File: src/rtl/sync_downcount_pkg.sv
// Shared types and parameter limits for the sync_downcount timer.
package sync_downcount_pkg;

  typedef enum logic {
    IDLE = 1'b0,
    RUN  = 1'b1
  } state_e;

  localparam int unsigned MIN_WIDTH = 1;
  localparam int unsigned MIN_DIV   = 1;

endpackage

File: src/rtl/sync_downcount_if.sv
// Control/status bundle between a controller and the sync_downcount timer.
interface sync_downcount_if #(
  parameter int unsigned WIDTH = 4
);
  logic             load;
  logic [WIDTH-1:0] load_val;
  logic             en;
  logic             reload;
  logic [WIDTH-1:0] q;
  logic             tc;
  logic             busy;

  modport master (
    output load, load_val, en, reload,
    input  q, tc, busy
  );

  modport slave (
    input  load, load_val, en, reload,
    output q, tc, busy
  );
endinterface

File: src/rtl/sync_downcount_tick_gen.sv
// Prescaler: emits a combinational tick on every DIV-th enabled cycle.
module sync_downcount_tick_gen #(
  parameter int unsigned DIV = 1
) (
  input  logic clk,
  input  logic rst,
  input  logic en,
  input  logic clear,
  output logic tick_c
);

  generate
    if (DIV <= 1) begin : g_bypass
      // Every enabled cycle is a tick; no prescaler state is needed.
      logic unused_tick;
      assign unused_tick = &{1'b0, clk, rst, clear};
      assign tick_c = en;
    end else begin : g_count
      localparam int unsigned CW = $clog2(DIV);

      logic [CW-1:0] cnt_q;

      assign tick_c = en && (cnt_q == CW'(DIV - 1));

      always_ff @(posedge clk) begin
        if (rst) begin
          cnt_q <= '0;
        end else if (clear) begin
          cnt_q <= '0;
        end else if (en) begin
          cnt_q <= tick_c ? '0 : cnt_q + CW'(1);
        end
      end
    end
  endgenerate

endmodule

File: src/rtl/sync_downcount.sv
// Loadable down-counter/timer with one-cycle terminal-count pulse and
// optional auto-reload for periodic operation.
module sync_downcount
  import sync_downcount_pkg::*;
#(
  parameter int unsigned WIDTH = 4,
  parameter int unsigned DIV   = 1
) (
  input  logic             clk,
  input  logic             rst,
  sync_downcount_if.slave  bus
);

  localparam int unsigned DIV_EFF = (DIV < MIN_DIV) ? MIN_DIV : DIV;
  localparam int unsigned W       = (WIDTH < MIN_WIDTH) ? MIN_WIDTH : WIDTH;

  state_e         state_q, state_d;
  logic [W-1:0]   q_q, q_d;
  logic [W-1:0]   rreg_q, rreg_d;
  logic           tc_q, tc_d;
  logic           busy_q;
  logic           presc_en_c;
  logic           tick_c;

  // Prescaler only advances while running and not being reloaded.
  assign presc_en_c = bus.en && (state_q == RUN) && !bus.load;

  sync_downcount_tick_gen #(
    .DIV (DIV_EFF)
  ) u_tick_gen (
    .clk    (clk),
    .rst    (rst),
    .en     (presc_en_c),
    .clear  (bus.load),
    .tick_c (tick_c)
  );

  always_ff @(posedge clk) begin
    if (rst) begin
      state_q <= IDLE;
      q_q     <= '0;
      rreg_q  <= '0;
      tc_q    <= 1'b0;
      busy_q  <= 1'b0;
    end else begin
      state_q <= state_d;
      q_q     <= q_d;
      rreg_q  <= rreg_d;
      tc_q    <= tc_d;
      busy_q  <= (state_d == RUN);
    end
  end

  // Load wins over a coincident tick; terminal tick either reloads or parks at 0.
  always_comb begin
    state_d = state_q;
    q_d     = q_q;
    rreg_d  = rreg_q;
    tc_d    = 1'b0;

    if (bus.load) begin
      q_d     = bus.load_val;
      rreg_d  = bus.load_val;
      state_d = (bus.load_val != '0) ? RUN : IDLE;
    end else begin
      case (state_q)
        RUN: begin
          if (tick_c) begin
            if (q_q > W'(1)) begin
              q_d = q_q - W'(1);
            end else begin
              tc_d = 1'b1;
              if (bus.reload) begin
                q_d = rreg_q;
              end else begin
                q_d     = '0;
                state_d = IDLE;
              end
            end
          end
        end
        default: ;
      endcase
    end
  end

  assign bus.q    = q_q;
  assign bus.tc   = tc_q;
  assign bus.busy = busy_q;

endmodule

File: src/flat_wrapper.sv
// flat-port wrapper written by rule: the top's interface ports become plain ports
module sync_downcount_flat import sync_downcount_pkg::*;
#(
  parameter int unsigned WIDTH = 4,
  parameter int unsigned DIV   = 1
)
  (clk, rst, bus_load, bus_load_val, bus_en, bus_reload, bus_q, bus_tc, bus_busy);
  sync_downcount_if #(.WIDTH(WIDTH)) bus_i ();
  input  logic clk;
  input  logic rst;
  input wire logic [$bits(bus_i.load)-1:0] bus_load;
  input wire logic [$bits(bus_i.load_val)-1:0] bus_load_val;
  input wire logic [$bits(bus_i.en)-1:0] bus_en;
  input wire logic [$bits(bus_i.reload)-1:0] bus_reload;
  output wire logic [$bits(bus_i.q)-1:0] bus_q;
  output wire logic [$bits(bus_i.tc)-1:0] bus_tc;
  output wire logic [$bits(bus_i.busy)-1:0] bus_busy;
  assign bus_i.load = bus_load;
  assign bus_i.load_val = bus_load_val;
  assign bus_i.en = bus_en;
  assign bus_i.reload = bus_reload;
  assign bus_q = bus_i.q;
  assign bus_tc = bus_i.tc;
  assign bus_busy = bus_i.busy;
  sync_downcount #(.WIDTH(WIDTH), .DIV(DIV)) u_core (.clk(clk), .rst(rst), .bus(bus_i));
endmodule
File: config.mk
export PLATFORM = asap7
export DESIGN_NAME = sync_downcount_flat
export DESIGN_NICKNAME = d
export VERILOG_FILES = /design/src/rtl/sync_downcount_pkg.sv /design/src/rtl/sync_downcount_if.sv /design/src/rtl/sync_downcount_tick_gen.sv /design/src/rtl/sync_downcount.sv /design/src/flat_wrapper.sv
export SDC_FILE = /design/constraint.sdc
export NUM_CORES = 1
export LEC_CHECK = 0
export BUFFER_PORTS_ARGS = -buffer_cell BUFx4_ASAP7_75t_R
export CAP_MARGIN = 15
export CORE_AREA = 1 1 5.1 5.3
export CORNER = TC
export CTS_CLUSTER_DIAMETER = 8
export DETAILED_ROUTE_END_ITERATION = 8
export DIE_AREA = 0 0 6.1 6.3
export GPL_TIMING_DRIVEN = 1
export PLACE_DENSITY = 0.86
export SETUP_SLACK_MARGIN = 10.0
export SKIP_CTS_REPAIR_TIMING = 1
export SLEW_MARGIN = 10
export SYNTH_ARGS = -nofsm -noshare
export SYNTH_HDL_FRONTEND = slang
export SYNTH_HIERARCHICAL = 1
export SYNTH_MINIMUM_KEEP_SIZE = 0
export SYNTH_SLANG_ARGS = --single-unit
File: constraint.sdc
# times in ps, capacitances in fF
create_clock -name clk -period 610 [get_ports clk]
set_input_delay 0 -clock clk [delete_from_list [all_inputs] [get_ports clk]]
set_output_delay 0 -clock clk [all_outputs]
set_load 2 [all_outputs]
==> results.sh, run 1 <==
export IMPL_run_status="finished, final reports clean"
export IMPL_r2r_end="u_core/bus.q[3]"
export IMPL_peakVddDrop_mv=1.35
export IMPL_reg2reg_slack_ps=371
export IMPL_cts_sinks=10
export IMPL_cts_htree_levels=1
export IMPL_synth_area_um2=8.57
export IMPL_start_kind="flop"
export IMPL_period_needed_ps=239
export IMPL_crit_arrival_ps=270
export IMPL_whs_ps=3.01
export IMPL_setup_tns_ps=0
export IMPL_avgSynthCellArea_um2=0.122
export IMPL_ys_seq_elements=10
export IMPL_total_power_mw=0.0473
export IMPL_max_cap_violations=0
export IMPL_cpMaxStageDelayCell="DFFHQNx1"
export IMPL_clk_latency_ps=41
export IMPL_wl_m3_um=80
export IMPL_hold_path_end="u_core/bus.q[2]"
export IMPL_finalHoldViolCount=0
export IMPL_reg2reg_from="u_core/bus.busy"
export IMPL_crit_family="simple AND/OR/NAND/NOR gates"
export IMPL_max_slew_margin=0.728
export IMPL_nets=97
export IMPL_die_h_um=6.30
export IMPL_wl_m4_um=18
export IMPL_tritoncts="built"
export IMPL_critPathMaxStageDelay_ps=66
export IMPL_fp_row_count=15
export IMPL_vias=701
export IMPL_clock_fmax_mhz=4180
export IMPL_drt_iter0_markers=7
export IMPL_m2_length_um=62
export IMPL_floorplan_initialDensity=0.523
export IMPL_route_antenna_remaining_nets=0
export IMPL_vias_per_cell=5.99
export IMPL_drt_total_wl_um=167
export IMPL_async_flop_share=0
export IMPL_gp_congestion=0.478
export IMPL_yosys_warnings=34
export IMPL_finClkSkew_ps=2.50
export IMPL_areaGrowthSynthToFinish_pct=28.9
export IMPL_ff2ff_path_depth=6
export IMPL_synthDominantCellAreaShare=0.340
export IMPL_end_kind="flop"
export IMPL_setup_viol=0
export IMPL_cp_num_buf_inv=1
export IMPL_fin_crit_sh=0.392
export IMPL_dieArea_um2=38.4
export IMPL_cts_buffer_depth=2
export IMPL_clk_pin_slew_ps=21
export IMPL_drt_wirelength_per_cell_um=1.43
export IMPL_antennaDiodeCount=0
export IMPL_synth_top_area_cell="DFFHQNx1"
export IMPL_top_layer_used="M5"
export IMPL_core_um2=16.4
export IMPL_regArea_um2=2.92
export IMPL_grt_pass1_wl_um=279
export IMPL_hp_start="bus_load"
export IMPL_drt_pass1_iter_count=2
export IMPL_critPathKind="flop to flop"
export IMPL_layout_drive_gt1_share=0.471
export IMPL_boundaryPins=15
export IMPL_required_ps=641
export IMPL_grt_overflow_total=0
export IMPL_rsz0062_at_grt="false"
export IMPL_worstPathMaxFanout=6
export IMPL_cts_buffers=3
export IMPL_drc_errors=0
export IMPL_die_w_um=6.10
export IMPL_powerDensity_nw_per_um2=4280
export IMPL_clockRootBuffer="BUFx2"
export IMPL_synth_area_leaders="DFFHQNx1 34%, OA21x2 12%, NOR2x1 5.1%, OAI21x1 4.1%, INVx1 3.6%"
export IMPL_nFillCells=92
export IMPL_p_leak_nw=9.51
export IMPL_synth_cell_types=27
export IMPL_syn_nets=79
export IMPL_postSynthCellCount=70
export IMPL_dp_hpwl_um=127
export IMPL_path_cells="NOR2x1, AND2x2, INVx1, OR5x1, OA21x2, AOI21x1"
export IMPL_slew_viol_final=0
export IMPL_ys_seq_area_frac=0.340
export IMPL_tightest_slew_ps=87.0
export IMPL_place_port_buffers=14
export IMPL_synth_main_ff_cell="DFFHQNx1"
export IMPL_hp_class="input port to flop"
export IMPL_grt_max_degree=16
export IMPL_grt_usage=0.0586
export IMPL_hold_path_depth=3
export IMPL_multiInputGateArea_um2=4.78
export IMPL_grt_pass1_vias=645
==> where the power goes <==
group	switching [mW]	internal (mW)	leakage (nW)
logic	0.00441	0.00548	6.92
clock network	0.00723	0.00801	0.341
registers	0.00172	0.0204	2.25
total	0.0134	0.0339	9.51
==> metrics by stage <==
stage,instances,area [µm²],setup WS (ps),utilization
3_3_place_gp,111,10.6,377,0.644
3_5_place_dp,111,10.6,371,0.644
2_1_floorplan,70,8.57,365,-
5_1_grt,117,11.1,366,0.674
4_1_cts,115,10.9,374,0.665
6_report,117,11.1,371,0.674
==> synthesized netlist by cell type, types with 2 or more instances <==
cell type / n
DFFHQNx1: 10
OA21x2: 10
INVx1: 7
NOR2x1: 5
AND2x2: 3
AND3x1: 3
AO21x1: 3
INVx2: 3
NAND2x1: 3
OAI21x1: 3
OR3x1: 3
AND4x1: 2
==> registers in the layout (all words and copies together), names as in the netlist <==
signal           count
u_core/bus.busy      1
u_core/rreg_q        4
u_core/bus.tc        1
u_core/bus.q         4
==> logic make-up after synthesis <==
| logic type | share of synthesized area |
|---|---|
| buffers and inverters | 0.102 |
| DFF | 0.340 |
| and+or+nand+nor | 0.299 |
| AOI/OAI and AO/OA | 0.259 |
==> cell usage in the layout (no fill, tap or decap) <==
master,synthesis,final
OR5x1,1,1
AO21x1,3,3
AND4x1,2,2
OR3x1,3,3
AO32x1,1,1
OA211x2,1,1
AND5x1,1,1
OA21x2,10,10
AO21x2,1,1
BUFx4f,0,1
NOR3x1,1,1
INVx2,3,3
AND3x1,3,3
NAND3x2,1,1
OAI21x1,3,3
AND2x2,3,3
BUFx4,0,14
BUFx2,1,5
OR2x2,1,1
AOI21x1,1,1
INVx4,1,1
AO22x1,1,1
NAND2x1,3,3
DFFHQNx1,10,10
INVx1,7,7
OR4x1,1,1
NOR2x1,5,5
==> layer usage <==
metal | vias up | global-route usage
M2 | 365 | 0.123
M1 | 273 | -
M6 | 0 | 0
M4 | 12 | 0.0333
M7 | - | 0
M5 | 0 | 0.0272
M3 | 51 | 0.107
==> worst max path at each step <==
| stage | startpoint | endpoint | slack (ps) | depth (start not counted) |
|---|---|---|---|---|
| 2_1_floorplan | u_core/bus.busy | u_core/bus.q[3] | 365 | 7 |
| 3_3_place_gp | u_core/bus.busy | u_core/bus.q[3] | 377 | 6 |
| 3_5_place_dp | u_core/bus.busy | u_core/bus.q[3] | 371 | 6 |
| 4_1_cts | u_core/bus.busy | u_core/bus.q[3] | 374 | 6 |
| 5_1_grt | u_core/bus.busy | u_core/bus.q[3] | 366 | 6 |
| 6_report | u_core/bus.busy | u_core/bus.q[3] | 371 | 6 |
==> layout make-up <==
| class | count | area share |
|---|---|---|
| Multi-Input combinational cell | 46 | 0.433 |
| Sequential cell | 10 | 0.264 |
| Timing Repair Buffer | 16 | 0.142 |
| Tap cell | 30 | 0.0792 |
| Inverter | 11 | 0.0515 |
| Clock buffer | 4 | 0.0303 |
==> tightest hold or removal path: cells and delay by family <==
kind / cells / cell delay, ps
buffers and inverters: 1 / 29
AOI/OAI and AO/OA: 2 / 28
(Power assumes the default switching activity.)
==> inputs of run 2 (changes only) <==
Settings changed: CORE_AREA 1 1 5.1 5.3 to unset, CORE_MARGIN set to 1, CORE_UTILIZATION set to 47, DIE_AREA 0 0 6.1 6.3 to unset, PLACE_DENSITY 0.86 to 0.82.
Clock period 610 ps to 200 ps, I/O delays scaled along.
==> results.sh, run 2 (synthesized netlist as in run 1, its figures left out) <==
export IMPL_final_cell_mix="14 x BUFx4, 10 x OA21x2, 9 x BUFx2, 9 x DFFHQNx1, 6 x INVx1"
export IMPL_die_w_um=6.27
export IMPL_clk_latency_ps=39
export IMPL_grt_pass1_vias=678
export IMPL_clock_fmax_mhz=5030
export IMPL_tightest_slew_ps=67.1
export IMPL_start_kind="flop"
export IMPL_slew_viol_final=0
export IMPL_critPathKind="flop to flop"
export IMPL_floorplan_initialDensity=0.503
export IMPL_tritoncts="built"
export IMPL_grt_usage=0.0548
export IMPL_antennaDiodeCount=0
export IMPL_crit_arrival_ps=227
export IMPL_drt_iter0_markers=1
export IMPL_cts_buffers=3
export IMPL_period_needed_ps=199
export IMPL_peakVddDrop_mv=2.76
export IMPL_wl_m4_um=15
export IMPL_grt_max_degree=15
export IMPL_vias=726
export IMPL_finalHoldViolCount=0
export IMPL_setup_tns_ps=0
export IMPL_nFillCells=91
export IMPL_dp_hpwl_um=138
export IMPL_route_antenna_remaining_nets=0
export IMPL_nets=107
export IMPL_dieArea_um2=39.3
export IMPL_worstPathMaxFanout=6
export IMPL_drt_wirelength_per_cell_um=1.40
export IMPL_wl_m3_um=94
export IMPL_grt_overflow_total=0
export IMPL_vias_per_cell=5.76
export IMPL_crit_family="simple AND/OR/NAND/NOR gates"
export IMPL_rsz0062_at_grt="true"
export IMPL_end_kind="flop"
export IMPL_setup_viol=0
export IMPL_fp_row_count=15
export IMPL_required_ps=228
export IMPL_m2_length_um=59
export IMPL_drt_total_wl_um=177
export IMPL_cts_sinks=10
export IMPL_p_leak_nw=11.0
export IMPL_layout_drive_gt1_share=0.542
export IMPL_cts_htree_levels=1
export IMPL_run_status="finished, final reports clean"
export IMPL_cts_buffer_depth=2
export IMPL_areaGrowthSynthToFinish_pct=38.9
export IMPL_hp_class="input port to flop"
export IMPL_finClkSkew_ps=2.21
export IMPL_critPathMaxStageDelay_ps=57
export IMPL_powerDensity_nw_per_um2=11600
export IMPL_drt_pass1_iter_count=2
export IMPL_fin_crit_sh=0.995
export IMPL_max_slew_margin=0.790
export IMPL_die_h_um=6.27
export IMPL_post_place_cells=116
export IMPL_grt_pass1_wl_um=278
export IMPL_clockRootBuffer="BUFx2"
export IMPL_cpMaxStageDelayCell="DFFHQNx1"
export IMPL_boundaryPins=15
export IMPL_post_route_util=0.698
export IMPL_clk_pin_slew_ps=19
export IMPL_path_cells="NOR2x1, AND2x4, INVx3, OR5x1, OA21x2, AOI21x1"
export IMPL_gp_congestion=0.517
export IMPL_drc_errors=0
export IMPL_stdcell_count=126
export IMPL_core_um2=17.1
export IMPL_final_common_cell="BUFx4"
export IMPL_place_port_buffers=14
export IMPL_max_cap_violations=0
export IMPL_cp_num_buf_inv=1
==> run 2: cell types whose count changed in the layout (fill, tap and decap cells not counted) <==
cell      delta
DFFHQNx2     +1
DFFHQNx1     -1
BUFx6f       +1
INVx3        +1
AND2x4       +1
AND2x2       -1
BUFx4f       -1
INVx1        -1
BUFx3        +5
BUFx2        +4
==> run 2: worst paths after layout <==
path                            slack [ps]       startpoint               to  depth (start not counted)
worst max-delay path                     1  u_core/bus.busy  u_core/bus.q[3]                          6
worst min-delay path                    10  bus_load_val[3]  u_core/bus.q[3]                          4
worst max register to register           1  u_core/bus.busy  u_core/bus.q[3]                          6
worst min register to register          76  u_core/bus.q[2]    u_core/bus.tc                          1
==> run 2: metrics by stage <==
stage               area [µm²]  power, mW  setup WS, ps  hold WS [ps]
finish                    11.9      0.139          1.05          9.55
global route              11.9      0.142         -1.71          8.65
CTS                       11.3      0.135         -3.05         -20.7
detailed placement        11.1      0.102         -5.11          23.5
global placement          11.1      0.102         -1.19          23.6
floorplan                 8.68     0.0899         -22.4         -5.29
==> run 2: tightest hold or removal path: stages <==
cell,delay [ps]
BUFx4,22
NAND2x1,12
OA21x2,20
AOI21x1,9
==> run 2: layout make-up <==
type | count | area [µm²] | share of cell area
clock buffers | 3 | 0.219 | 0.0184
inverters | 11 | 0.598 | 0.0502
multi-input cells | 46 | 4.84 | 0.406
flip-flops and latches | 10 | 2.93 | 0.246
well taps | 30 | 0.875 | 0.0734
repair buffers | 26 | 2.45 | 0.206
==> run 2: routing by layer <==
layer,up-vias,GRT usage,part of all wire
M1,292,-,-
M2,366,0.106,0.33
M3,55,0.113,0.53
M4,13,0.0216,0.085
M5,0,0.0274,0.045
M6,0,0,0
M7,-,0,0
==> run 2: report_power, final <==
part / internal (mW) / switching (mW) / leakage [nW]
sequential: 0.0624 / 0.00365 / 2.30
combinational: 0.0206 / 0.0165 / 8.50
clock: 0.0155 / 0.0199 / 0.205
==> inputs of run 3 (changes only) <==
Settings changed: MAX_ROUTING_LAYER set to M5, SLEW_MARGIN 10 to 5.
==> results.sh, run 3 (synthesized netlist as in run 1, its figures left out) <==
export IMPL_final_common_cell="BUFx4"
export IMPL_drc_errors=0
export IMPL_die_w_um=6.27
export IMPL_nets=106
export IMPL_cts_buffers=3
export IMPL_hp_class="input port to flop"
export IMPL_dieArea_um2=39.3
export IMPL_core_um2=17.1
export IMPL_ff2ff_path_depth=6
export IMPL_reg2reg_from="u_core/bus.busy"
export IMPL_m2_usage=0.110
export IMPL_vias=748
export IMPL_cts_buffer_depth=2
export IMPL_layout_drive_gt1_share=0.537
export IMPL_p_comb_frac=0.265
export IMPL_start_kind="flop"
export IMPL_max_slew_margin=0.794
export IMPL_critPathKind="flop to flop"
export IMPL_grt_overflow_total=0
export IMPL_grt_pass1_vias=695
export IMPL_place_area_um2=11.1
export IMPL_cts_htree_levels=1
export IMPL_finClkSkew_ps=2.20
export IMPL_switching_power_mw=0.0400
export IMPL_hold_path_end="u_core/bus.q[3]"
export IMPL_finalHoldViolCount=0
export IMPL_tightest_slew_ps=65.8
export IMPL_grt_max_degree=15
export IMPL_fp_row_count=15
export IMPL_powerDensity_nw_per_um2=11700
export IMPL_setup_tns_ps=0
export IMPL_floorplan_initialDensity=0.503
export IMPL_dp_hpwl_um=140
export IMPL_grt_usage=0.0742
export IMPL_p_clk_frac=0.256
export IMPL_post_route_util=0.693
export IMPL_slew_viol_final=0
export IMPL_p_leak_nw=10.9
export IMPL_hp_start="bus_load_val[3]"
export IMPL_grt_use_m3=0.117
export IMPL_total_power_mw=0.138
export IMPL_p_sw_frac=0.290
export IMPL_areaGrowthSynthToFinish_pct=37.9
export IMPL_die_h_um=6.27
export IMPL_r2r_end="u_core/bus.q[3]"
export IMPL_antennaDiodeCount=0
export IMPL_drt_total_wl_um=182
export IMPL_boundaryPins=15
export IMPL_clockRootBuffer="BUFx2"
export IMPL_grt_pass1_wl_um=288
export IMPL_tritoncts="built"
export IMPL_clk_latency_ps=40
export IMPL_place_port_buffers=14
export IMPL_worstPathMaxFanout=6
export IMPL_drt_pass1_iter_count=2
export IMPL_rsz0062_at_grt="true"
export IMPL_period_needed_ps=198
export IMPL_stdcell_area_um2=11.8
export IMPL_max_cap_violations=0
export IMPL_drt_wirelength_per_cell_um=1.46
export IMPL_peakVddDrop_mv=2.47
export IMPL_seqPwrFrac=0.479
export IMPL_grt_busiest_layer="M3"
export IMPL_route_antenna_remaining_nets=0
export IMPL_final_cell_mix="14 x BUFx4, 10 x OA21x2, 9 x BUFx2, 9 x DFFHQNx1, 6 x INVx1"
export IMPL_p_int_mw=0.0981
export IMPL_reg2reg_slack_ps=2
export IMPL_crit_arrival_ps=226
export IMPL_clock_fmax_mhz=5040
export IMPL_cts_sinks=10
export IMPL_clk_pin_slew_ps=19
export IMPL_gp_congestion=0.533
export IMPL_drt_iter0_markers=4
export IMPL_use_m4=0.0155
export IMPL_setup_viol=0
export IMPL_hold_path_depth=4
export IMPL_fin_crit_sh=0.991
export IMPL_required_ps=228
export IMPL_end_kind="flop"
export IMPL_run_status="finished, final reports clean"
export IMPL_vias_per_cell=5.98
==> run 3: worst max path at each step <==
stage	to	slack, ps	cells past startpoint	start
2_1_floorplan	u_core/bus.q[3]	-22	7	u_core/bus.busy
3_3_place_gp	u_core/bus.q[3]	-1	6	u_core/bus.busy
3_5_place_dp	u_core/bus.q[3]	-5	6	u_core/bus.busy
4_1_cts	u_core/bus.q[3]	-4	6	u_core/bus.busy
5_1_grt	u_core/bus.q[3]	-2	6	u_core/bus.busy
6_report	u_core/bus.q[3]	2	6	u_core/bus.busy
==> run 3: cell type report <==
class	instances	area, µm²
sequential	10	2.93
clock buffer	3	0.219
timing repair buffer	25	2.36
tap	30	0.875
fill	89	5.23
inverter	11	0.598
multi-input combinational	46	4.84
==> run 3: routing by layer <==
layer / routed length (µm) / part of all wire
M2: 61 / 0.34
M3: 96 / 0.53
M4: 15 / 0.082
M5: 9 / 0.049
M6: 0 / 0
M7: 0 / 0
==> run 3: critical path, stage by stage, from the launching register on <==
cell	delay [ps]
DFFHQNx1	58
NOR2x1	19
AND2x4	26
INVx3	9
OR5x1	37
OA21x2	26
AOI21x1	11
==> run 3: metrics by stage <==
stage	instances	setup slack, ps	hold WS (ps)
6_report	125	1.71	9.10
3_3_place_gp	116	-1.22	23.6
3_5_place_dp	116	-5.19	23.6
2_1_floorplan	70	-22.4	-5.29
4_1_cts	119	-3.92	-20.8
5_1_grt	125	-2.08	8.25
==> run 3: power by group through the flow <==
stage                     Clock [mW]  Combinational, mW  Sequential, mW
after floorplan                    0             0.0217          0.0682
after global placement             0             0.0337          0.0679
after detailed placement           0             0.0341          0.0680
after CTS                     0.0353             0.0342          0.0660
after global routing          0.0375             0.0379          0.0662
final                         0.0354             0.0366          0.0661
